===== src/rtl/cmd_frame_parser.sv =====
// cmd_frame_parser: assembles opcode + payload byte frames into one command.
// Ports: CLK, RST (sync, active low), RX_P_Data/RX_D_VLD byte stream in,
//        CMD_RDY in; CMD_VLD + CMD_TYPE/ADDR/WDATA/OP_A/OP_B/FUN command out,
//        CMD_BAD_OP/CMD_TIMEOUT/CMD_DROP one-cycle event pulses.
module cmd_frame_parser #(
    parameter int          DATA_WIDTH     = 8,
    parameter int          ADDR_WIDTH     = 4,
    parameter int          FUN_WIDTH      = 4,
    parameter logic [15:0] TIMEOUT_CYCLES = 16'd4096
) (
    input  logic                  CLK,
    input  logic                  RST,
    input  logic [DATA_WIDTH-1:0] RX_P_Data,
    input  logic                  RX_D_VLD,
    input  logic                  CMD_RDY,
    output logic                  CMD_VLD,
    output logic [1:0]            CMD_TYPE,
    output logic [ADDR_WIDTH-1:0] CMD_ADDR,
    output logic [DATA_WIDTH-1:0] CMD_WDATA,
    output logic [DATA_WIDTH-1:0] CMD_OP_A,
    output logic [DATA_WIDTH-1:0] CMD_OP_B,
    output logic [FUN_WIDTH-1:0]  CMD_FUN,
    output logic                  CMD_BAD_OP,
    output logic                  CMD_TIMEOUT,
    output logic                  CMD_DROP
);

    localparam logic [DATA_WIDTH-1:0] OP_WR  = DATA_WIDTH'(8'hAA);
    localparam logic [DATA_WIDTH-1:0] OP_RD  = DATA_WIDTH'(8'hBB);
    localparam logic [DATA_WIDTH-1:0] OP_ALU = DATA_WIDTH'(8'hCC);
    localparam logic [DATA_WIDTH-1:0] OP_FN  = DATA_WIDTH'(8'hDD);

    typedef enum logic [2:0] {
        IDLE, GET_ADDR, GET_DATA, GET_OPA, GET_OPB, GET_FUN, HOLD
    } state_t;

    state_t                  state, next_state, op_state;
    logic [15:0]             cnt, cnt_d;
    logic                    op_take, op_known, in_get, to_hit;
    logic [1:0]              op_type, type_d;
    logic [ADDR_WIDTH-1:0]   addr_d;
    logic [DATA_WIDTH-1:0]   wdata_d, opa_d, opb_d;
    logic [FUN_WIDTH-1:0]    fun_d;
    logic                    vld_d, bad_d, to_d, drop_d;

    // Opcode lookup, shared by IDLE and the HOLD+RDY overlap case.
    always_comb begin
        op_known = 1'b1;
        op_type  = 2'b00;
        op_state = IDLE;
        case (RX_P_Data)
            OP_WR:   begin op_type = 2'b00; op_state = GET_ADDR; end
            OP_RD:   begin op_type = 2'b01; op_state = GET_ADDR; end
            OP_ALU:  begin op_type = 2'b10; op_state = GET_OPA;  end
            OP_FN:   begin op_type = 2'b11; op_state = GET_FUN;  end
            default: op_known = 1'b0;
        endcase
    end

    assign op_take = RX_D_VLD &&
                     (state == IDLE || (state == HOLD && CMD_RDY));
    assign in_get  = state inside {GET_ADDR, GET_DATA, GET_OPA,
                                   GET_OPB, GET_FUN};
    // A byte in the limit cycle wins over the timeout.
    assign to_hit  = in_get && !RX_D_VLD &&
                     (TIMEOUT_CYCLES != 16'd0) &&
                     (cnt == TIMEOUT_CYCLES - 16'd1);

    // State register and registered outputs.
    always_ff @(posedge CLK) begin
        if (!RST) begin
            state       <= IDLE;
            cnt         <= '0;
            CMD_VLD     <= 1'b0;
            CMD_TYPE    <= '0;
            CMD_ADDR    <= '0;
            CMD_WDATA   <= '0;
            CMD_OP_A    <= '0;
            CMD_OP_B    <= '0;
            CMD_FUN     <= '0;
            CMD_BAD_OP  <= 1'b0;
            CMD_TIMEOUT <= 1'b0;
            CMD_DROP    <= 1'b0;
        end else begin
            state       <= next_state;
            cnt         <= cnt_d;
            CMD_VLD     <= vld_d;
            CMD_TYPE    <= type_d;
            CMD_ADDR    <= addr_d;
            CMD_WDATA   <= wdata_d;
            CMD_OP_A    <= opa_d;
            CMD_OP_B    <= opb_d;
            CMD_FUN     <= fun_d;
            CMD_BAD_OP  <= bad_d;
            CMD_TIMEOUT <= to_d;
            CMD_DROP    <= drop_d;
        end
    end

    // Next-state logic.
    always_comb begin
        next_state = state;
        case (state)
            IDLE:     if (op_take && op_known) next_state = op_state;
            GET_ADDR: if (RX_D_VLD)
                          next_state = (CMD_TYPE == 2'b00) ? GET_DATA : HOLD;
            GET_DATA: if (RX_D_VLD) next_state = HOLD;
            GET_OPA:  if (RX_D_VLD) next_state = GET_OPB;
            GET_OPB:  if (RX_D_VLD) next_state = GET_FUN;
            GET_FUN:  if (RX_D_VLD) next_state = HOLD;
            HOLD:     if (CMD_RDY)
                          next_state = (op_take && op_known) ? op_state : IDLE;
            default:  next_state = IDLE;
        endcase
        if (to_hit) next_state = IDLE;
    end

    // Output / datapath next values.
    always_comb begin
        type_d  = CMD_TYPE;
        addr_d  = CMD_ADDR;
        wdata_d = CMD_WDATA;
        opa_d   = CMD_OP_A;
        opb_d   = CMD_OP_B;
        fun_d   = CMD_FUN;
        if (op_take && op_known) type_d = op_type;
        if (RX_D_VLD) begin
            if (state == GET_ADDR) addr_d  = RX_P_Data[ADDR_WIDTH-1:0];
            if (state == GET_DATA) wdata_d = RX_P_Data;
            if (state == GET_OPA)  opa_d   = RX_P_Data;
            if (state == GET_OPB)  opb_d   = RX_P_Data;
            if (state == GET_FUN)  fun_d   = RX_P_Data[FUN_WIDTH-1:0];
        end
        vld_d  = (next_state == HOLD);
        bad_d  = op_take && !op_known;
        drop_d = RX_D_VLD && (state == HOLD) && !CMD_RDY;
        to_d   = to_hit;
        cnt_d  = (in_get && !RX_D_VLD && !to_hit) ? cnt + 16'd1 : 16'd0;
    end

endmodule


===== config.mk =====
export PLATFORM = asap7
export DESIGN_NAME = cmd_frame_parser
export DESIGN_NICKNAME = d
export VERILOG_FILES = /design/src/rtl/cmd_frame_parser.sv
export SDC_FILE = /design/constraint.sdc
export NUM_CORES = 1
export LEC_CHECK = 0
export BUFFER_PORTS_ARGS = -buffer_cell BUFx4_ASAP7_75t_R
export CORE_MARGIN = 1.2
export CORE_UTILIZATION = 40
export CORNER = WC
export DETAILED_ROUTE_END_ITERATION = 6
export PLACE_DENSITY = 0.66
export SKIP_LAST_GASP = 1
export SYNTH_ARGS = -nofsm -noshare
export SYNTH_HDL_FRONTEND = slang
export SYNTH_SLANG_ARGS = --single-unit

===== constraint.sdc =====
# times in ps, capacitances in fF
create_clock -name CLK -period 430 [get_ports CLK]
set_input_delay 64.5 -clock CLK [delete_from_list [all_inputs] [get_ports CLK]]
set_output_delay 64.5 -clock CLK [all_outputs]
set_load 0.5 [all_outputs]

* Word-level counts from Yosys, hierarchy flattened
Index checks and enable logic that the tools add are counted.
** Cells by class
- Add/sub/neg operators :: 1
- Equality and inequality tests :: 12
- Multiplexer cells :: 13
- Reduce and logical (&&, ||, !) cells :: 26
** Operators by type and width (count)
- $eq A8 B8 Y1 const B :: 4
- $mux W3 :: 9
- $pmux W3 S6 :: 1
- $add A16 B1 Y16 const B :: 1
- $eq A16 B12 Y1 const B :: 1
- $eq A3 B3 Y1 const B :: 4
- $reduce_and A2 Y1 :: 6
- $logic_and A1 B1 Y1 :: 9
- $pmux W3 S3 :: 1
- $eq A3 B2 Y1 const B :: 2
- $pmux W2 S3 :: 1
- $reduce_bool A5 Y1 :: 1
- $logic_not A1 Y1 :: 4
- $reduce_or A2 Y1 :: 2
- $reduce_or A4 Y1 :: 1
- $eq A3 B1 Y1 const B :: 1
- $logic_not A3 Y1 :: 1
- $logic_not A2 Y1 :: 1
- $logic_or A1 B1 Y1 :: 1
- $mux W1 :: 1
** Storage, ports and cells
- Register bits :: 57
- Word-level logic and storage cells :: 64

* Depth between registers and ports, before layout
Gate-level depths: netlist of the first run.
- Depth after elaboration :: 10
- Depth in mapped cells :: 8
- Mapped depth without buffers :: 5

* Worst setup path before layout of the first run
Ideal clock, no wire load.
- Path type :: reg2reg
- Start point :: reg cnt[0]
- End point :: reg cnt[15]
- Arrival :: 433.0 ps
- Setup slack :: -31.0 ps
- Cell stages (with the launch flop) :: 6
- Buffers on the path :: 0
- Period minus slack after synthesis :: 461.0 ps
- Path through :: DFFHQNx1 -> OR4x2 -> OR4x2 -> OR5x1 -> XOR2x2 -> AND2x4
** Between the ends
- Longest elaborated chain between the ends :: 5
- Elaborated cells on any way between the ends :: 6
** Ends and longest elaborated chain
- from (decl) :: RTL line 38 : logic [15:0] cnt, cnt_d;
- from (signal assigned) :: RTL line 86 : cnt <= cnt_d;
- parallel branches: the longest is 5 deep, another holds $add A16 B1 Y16
Several ways; the timed one is not identified.
A chain may end at the register's enable or synchronous reset.

* Worst setup path in the final report of the first run
- Start point :: reg cnt[7]
- End point :: reg cnt[15]
Same word-level chain as after synthesis.

==> results of run 1 <==
-- worst max-delay path, cell delays in order (launching register included) --
cell and delay, ps:
DFFHQNx1 88, OR4x2 75, OR4x2 82, OR5x1 84
XOR2x2 57, AND2x4 26
-- cell usage after synthesis, drive strengths merged --
| master | count | area share, % |
|---|---|---|
| DFFHQN | 57 | 42 |
| BUF | 50 | 9.9 |
| INV | 49 | 5.4 |
| NAND2 | 47 | 10 |
| OA211 | 35 | 10 |
| AND3 | 24 | 5.3 |
| OR3 | 14 | 3.1 |
| AND2 | 6 | 1.6 |
| AND4 | 6 | 1.6 |
| NOR2 | 6 | 1.3 |
| OA21 | 6 | 1.5 |
| OR2 | 6 | 1.6 |
| AO21 | 4 | 0.88 |
| OR4 | 4 | 1.1 |
| OAI21 | 3 | 0.88 |
| XOR2 | 3 | 1.2 |
| AND5 | 1 | 0.29 |
| AO221 | 1 | 0.36 |
| AOI21 | 1 | 0.29 |
| NOR3 | 1 | 0.40 |
| OA31 | 1 | 0.55 |
| OR5 | 1 | 0.29 |
| XNOR2 | 1 | 0.40 |
-- stage by stage --
step	utilization, %	total power [W]	hold slack [ps]	cells	TNS (ps)
after floorplan	-	0.000137	84.8	327	-77.0
after global placement	46.0	0.000141	95.3	415	0
after detailed placement	46.0	0.000141	96.1	415	0
after CTS	48.5	0.000260	12.4	433	0
after global routing	48.8	0.000265	8.14	437	-11.2
final	48.8	0.000259	14.6	437	-1.50
-- registers in the layout (all words and copies together) (netlist names), 2 cells and up --
signal and flops:
CMD_OP_B 8, CMD_WDATA 8, CMD_TYPE 2, CMD_ADDR 4, CMD_OP_A 8, CMD_FUN 4, cnt 16, state 3
-- kinds of logic (layout without fill, tap and decap cells) --
group | Yosys count | after routing | synth area share (%)
AND/OR/NAND/NOR | 116 | 116 | 26.9
buffers and inverters | 99 | 137 | 15.2
flip-flops | 57 | 57 | 41.6
AO/OA/AOI/OAI | 51 | 51 | 14.7
XOR/XNOR | 4 | 4 | 1.60
-- per-layer routing --
layer	up-vias	GRT usage (%)	share of wire, %
M1	1105	-	-
M2	1402	12.9	42
M5	0	2.11	3.5
M7	-	0	0
M3	124	10.5	45
M6	0	0	0
M4	32	3.07	9.8
-- placed cells by master (no fill, tap or decap), types with 2 or more instances in the layout --
master     n
OR3x2      2
OR4x2      3
AND4x1     4
NAND2x1   47
AND4x2     2
BUFx3      2
BUFx10     2
XOR2x2     3
OA21x2     6
NOR2x1     6
OR2x4      4
BUFx2     30
AND3x1    24
BUFx4     49
INVx1     49
OA211x2   35
DFFHQNx1  57
AO21x1     4
OR2x2      2
AND2x4     2
OAI21x1    3
BUFx24     2
OR3x1     12
AND2x2     4
-- final cells by class --
class	instances	area share [%]
Multi-Input combinational cell	171	36.7
Sequential cell	57	35.3
Timing Repair Buffer	72	14.2
Inverter	49	4.55
Tap cell	72	4.46
Clock buffer	14	4.36
Clock inverter	2	0.464
-- worst paths after layout --
path                                        start             endpoint  slack, ps  cells past startpoint
worst min-delay path                     RX_D_VLD  CMD_DROP$_SDFF_PN0_         15                      2
worst max-delay path            cnt[7]$_SDFF_PN0_   cnt[15]$_SDFF_PN0_         -2                      5
worst min register to register  cnt[9]$_SDFF_PN0_    cnt[9]$_SDFF_PN0_         96                      2
worst max register to register  cnt[7]$_SDFF_PN0_   cnt[15]$_SDFF_PN0_         -2                      5
-- power by group --
| group | total, W | leakage [nW] | switching (W) | internal [W] |
|---|---|---|---|---|
| sequential | 0.000124 | 143 | 0.000000444 | 0.000123 |
| clock | 0.000123 | 42.6 | 0.0000493 | 0.0000739 |
| combinational | 0.0000116 | 559 | 0.00000608 | 0.00000493 |
| total | 0.000259 | 744 | 0.0000558 | 0.000202 |
-- what timing repair did --
item	in CTS	in global routing
resized for setup	0	1
cloned	0	0
pin swaps	1	4
setup endpoints to repair	1	2
setup buffers	2	4
==> reports/metrics.yaml, run 1 <==
power_and_ir_drop:
  p_leak_nw: 744
  peakVddDrop_uv: 2420
  power.density_mw_per_mm2: 5490
final_layout:
  multiInputGateArea_sq_um: 17.3
  drive_gt1_share_pct: 41.9
  insertedDiodeCount: 0
  ff_latch_area_sq_um: 16.6
  nFillCells: 490
  final_area_sq_um: 47.1
  area_delta_synth_final_pct: 17.9
  nets: 372
critical_path:
  arrival_ps: 506
  cp-start-kind: "register"
  crit_fanout: 5
  cp_data_required_time_ps: 504
  worstSetupEndpointType: "register"
  path_class: "reg2reg"
floorplan:
  start_util_pct: 41.4
  io_pins: 50
  core-area_sq_um: 96.6
  die_area_sq_um: 154
  die_x_microns: 12.4
  rows: 36
  fp.dieH_microns: 12.4
grt:
  grt_pass1_vias: 2493
  grt_pass1_wl_mm: 1.14
  grt.total_usage_pct: 5.78
  grt_max_degree: 39
  grt_overflow: 0
drt:
  dr.pass1.iters: 4
  drtIter0Drc: 88
  vias_per_cell: 6.09
  via_count: 2663
  m4_length_microns: 69
  ant_nets: 0
  finalWirelength_microns: 706
  post_drt_wl_per_cell_microns: 1.62
  route.layer.m2.wl_microns: 295
  drc: 0
  wl_m3_microns: 316
logic_synthesis:
  synth_area_sq_um: 40.0
  synth_cells: 327
  synth_cell_types: 32
  synth_nets: 339
  syn_area_per_cell_sq_um: 0.122
  ys_ff_latch: 57
  yosysSeqAreaShare_pct: 41.6
  ys_warn_count: 1
clocking:
  clkTransAtPathRegs_ps: 49
  cts_buffers: 9
  cts_tree: "built"
  postCtsHoldBufs: 0
  clk_path_buf_depth: 2
  worstSkewPairLatency_ps: 94
  clockRootBuffer: "BUFx2"
  htree_levels: 3
  clock_sinks: 57
placement:
  portBuffers: 49
  dp_slack_ps: 4.08
  dpl_cell_area_sq_um: 44.4
  gp_congestion: 0.565
  place_hpwl_microns: 492
run:
  drv_cap: 0
sta:
  hold_viol_final: 0
  fin_skew_ps: 8.99
  worst_pin_slew_ps: 145
  fin_crit_sh_pct: 100
  max_freq_mhz: 2320
  drv_slew: 0
  rsz0062_at_grt: "yes"
  min_period_ps: 432
  timing.final.ws_setup_ps: -1.50
  slew_headroom_pct: 54.8
  setup_viol_count_final: 1
run_status:
  failed_checks: "negative setup slack"
  status: "finished with violations"
hold_path:
  min_path_type: "in2reg"
Note: power is estimated with default switching activity, not from simulation.
==> inputs of run 2 (changes only) <==
--- a/config.mk
+++ b/config.mk
@@ -6,6 +6,7 @@
 export NUM_CORES = 1
 export LEC_CHECK = 0
 export BUFFER_PORTS_ARGS = -buffer_cell BUFx4_ASAP7_75t_R
+export CORE_ASPECT_RATIO = 0.8
 export CORE_MARGIN = 1.2
 export CORE_UTILIZATION = 40
 export CORNER = WC
==> run 2 against run 1 <==
  * Register-to-register slack better by 15 ps
  * Sequential cell count stayed put
  * Critical path type unchanged
  * Critical endpoint unchanged
  * Sequential power hardly changed
  * First-iteration DRC count is 40% lower
  * Cell count is 3.2% lower
  * The run now ends clean
  * Core utilization is 0.28 points higher
==> reports/metrics.yaml, run 2 (synthesized netlist as in run 1, its figures left out) <==
final_layout:
  final_util_pct: 49.1
  drive_gt1_share_pct: 40.7
  final_area_sq_um: 47.2
  final_common_cell: "BUFx4"
  area_delta_synth_final_pct: 18.0
  top_register: "cnt"
  mostFrequentLayoutCells: "58 x BUFx4, 57 x DFFHQNx1, 49 x INVx1"
  nFillCells: 493
  instances_no_fill: 423
  largest_register_ff_count: 16
  nets: 366
  insertedDiodeCount: 0
floorplan:
  start_util_pct: 41.6
  die_area_sq_um: 154
  core-area_sq_um: 96.1
  die_x_microns: 13.6
  fp.dieH_microns: 11.3
  io_pins: 50
  rows: 32
drt:
  dr.pass1.iters: 4
  wl_m3_microns: 293
  route.layer.m2.wl_microns: 312
  m4_length_microns: 48
  via_count: 2618
  ant_nets: 0
  post_drt_wl_per_cell_microns: 1.64
  drtIter0Drc: 53
  drc: 0
  vias_per_cell: 6.19
  finalWirelength_microns: 694
critical_path:
  reg2reg_depth: 5
  worstSetupEndpointType: "register"
  arrival_ps: 488
  worstPathCellList: "OR4x2, OR4x2, OR5x1, XOR2x2, AND2x4"
  cp_top_family: "simple AND/OR/NAND/NOR gates"
  r2r_start: "cnt[7]$_SDFF_PN0_"
  path_class: "reg2reg"
  cp-start-kind: "register"
  reg2reg_slack_ps: 14
  crit_fanout: 6
  r2r-end: "cnt[15]$_SDFF_PN0_"
  crit_top_cell: "OR4x2"
  critPathBufInv: 0
  cp_data_required_time_ps: 501
  critical_path.max_stage_delay_ps: 84
  slowest_stage: "DFFHQNx1"
clocking:
  cts_buffers: 9
  clockRootBuffer: "BUFx4"
  cts_tree: "built"
  clkTransAtPathRegs_ps: 34
  worstSkewPairLatency_ps: 90
  clk_path_buf_depth: 2
  postCtsSetupRepairBufs: 0
  postCtsHoldBufs: 0
  clock_sinks: 57
  ctsResizeCount: 0
  htree_levels: 3
sta:
  timing.final.ws_setup_ps: 13.7
  fin_crit_sh_pct: 96.8
  rsz0062_at_grt: "no"
  slew_headroom_pct: 65.9
  hold_viol_final: 0
  min_period_ps: 416
  drv_slew: 0
  fin_skew_ps: 5.82
  max_freq_mhz: 2400
  worst_pin_slew_ps: 109
  setup_viol_count_final: 0
  holdWs_ps: 19.6
hold_path:
  hold_depth: 2
  min_path_type: "in2reg"
  worstHoldStart: "RX_D_VLD"
  hold_path_end: "CMD_DROP$_SDFF_PN0_"
grt:
  grt_pass1_vias: 2443
  grt_pass1_wl_mm: 1.12
  grt.total_usage_pct: 5.72
  grt_overflow: 0
  grt_max_degree: 39
placement:
  dpl_cell_area_sq_um: 44.2
  place_hpwl_microns: 499
  placedCellCount: 407
  gp_congestion: 0.557
  portBuffers: 49
  dp_slack_ps: 9.49
run_status:
  status: "finished clean"
power_and_ir_drop:
  p_leak_nw: 753
  peakVddDrop_uv: 3440
  power.density_mw_per_mm2: 6260
run:
  drv_cap: 0
## run 2: changes by cell type in the layout (fill, tap and decap cells not counted)
cell,previous run,this run
BUFx2,30,14
BUFx4,49,58
BUFx10,2,0
BUFx24,2,4
BUFx3,2,3
BUFx4f,1,0
INVx5,1,2
OR3x1,12,13
OR3x2,2,1
## run 2: worst max-delay path by stage
stage | startpoint | endpoint | cells after the start | slack (ps)
2_1_floorplan | cnt[0]$_SDFF_PN0_ | cnt[15]$_SDFF_PN0_ | 5 | -27
5_1_grt | cnt[7]$_SDFF_PN0_ | cnt[15]$_SDFF_PN0_ | 5 | 3
3_3_place_gp | cnt[0]$_SDFF_PN0_ | cnt[15]$_SDFF_PN0_ | 5 | 11
4_1_cts | cnt[6]$_SDFF_PN0_ | cnt[15]$_SDFF_PN0_ | 5 | 6
6_report | cnt[7]$_SDFF_PN0_ | cnt[15]$_SDFF_PN0_ | 5 | 14
3_5_place_dp | cnt[0]$_SDFF_PN0_ | cnt[15]$_SDFF_PN0_ | 5 | 9
## run 2: report_power, final
group	internal [W]	switching, W
clock	0.000106	0.0000530
sequential	0.000124	0.000000423
combinational	0.00000493	0.00000605
total	0.000235	0.0000595
## run 2: cell type report
class | count | area [sq um] | share of cell area (%)
inverter | 49 | 2.14 | 4.54
multi-input combinational | 171 | 17.3 | 36.6
clock inverter | 3 | 0.321 | 0.680
tap | 64 | 1.87 | 3.96
timing repair buffer | 66 | 6.28 | 13.3
sequential | 57 | 16.6 | 35.2
clock buffer | 13 | 2.67 | 5.66
## run 2: metrics by stage
step           power (W)  setup TNS [ps]
2_1_floorplan   0.000137           -77.0
3_3_place_gp    0.000141               0
3_5_place_dp    0.000141               0
4_1_cts         0.000296               0
5_1_grt         0.000301               0
6_report        0.000295               0
## run 2: layer usage
layer  GRT usage, %  vias to the layer above  share of wire [%]
M7                0                        -                  0
M6                0                        0                  0
M5             2.57                        0                5.8
M4             2.02                       45                6.9
M3             9.87                      117                 42
M2             13.7                     1363                 45
M1                -                     1093                  -
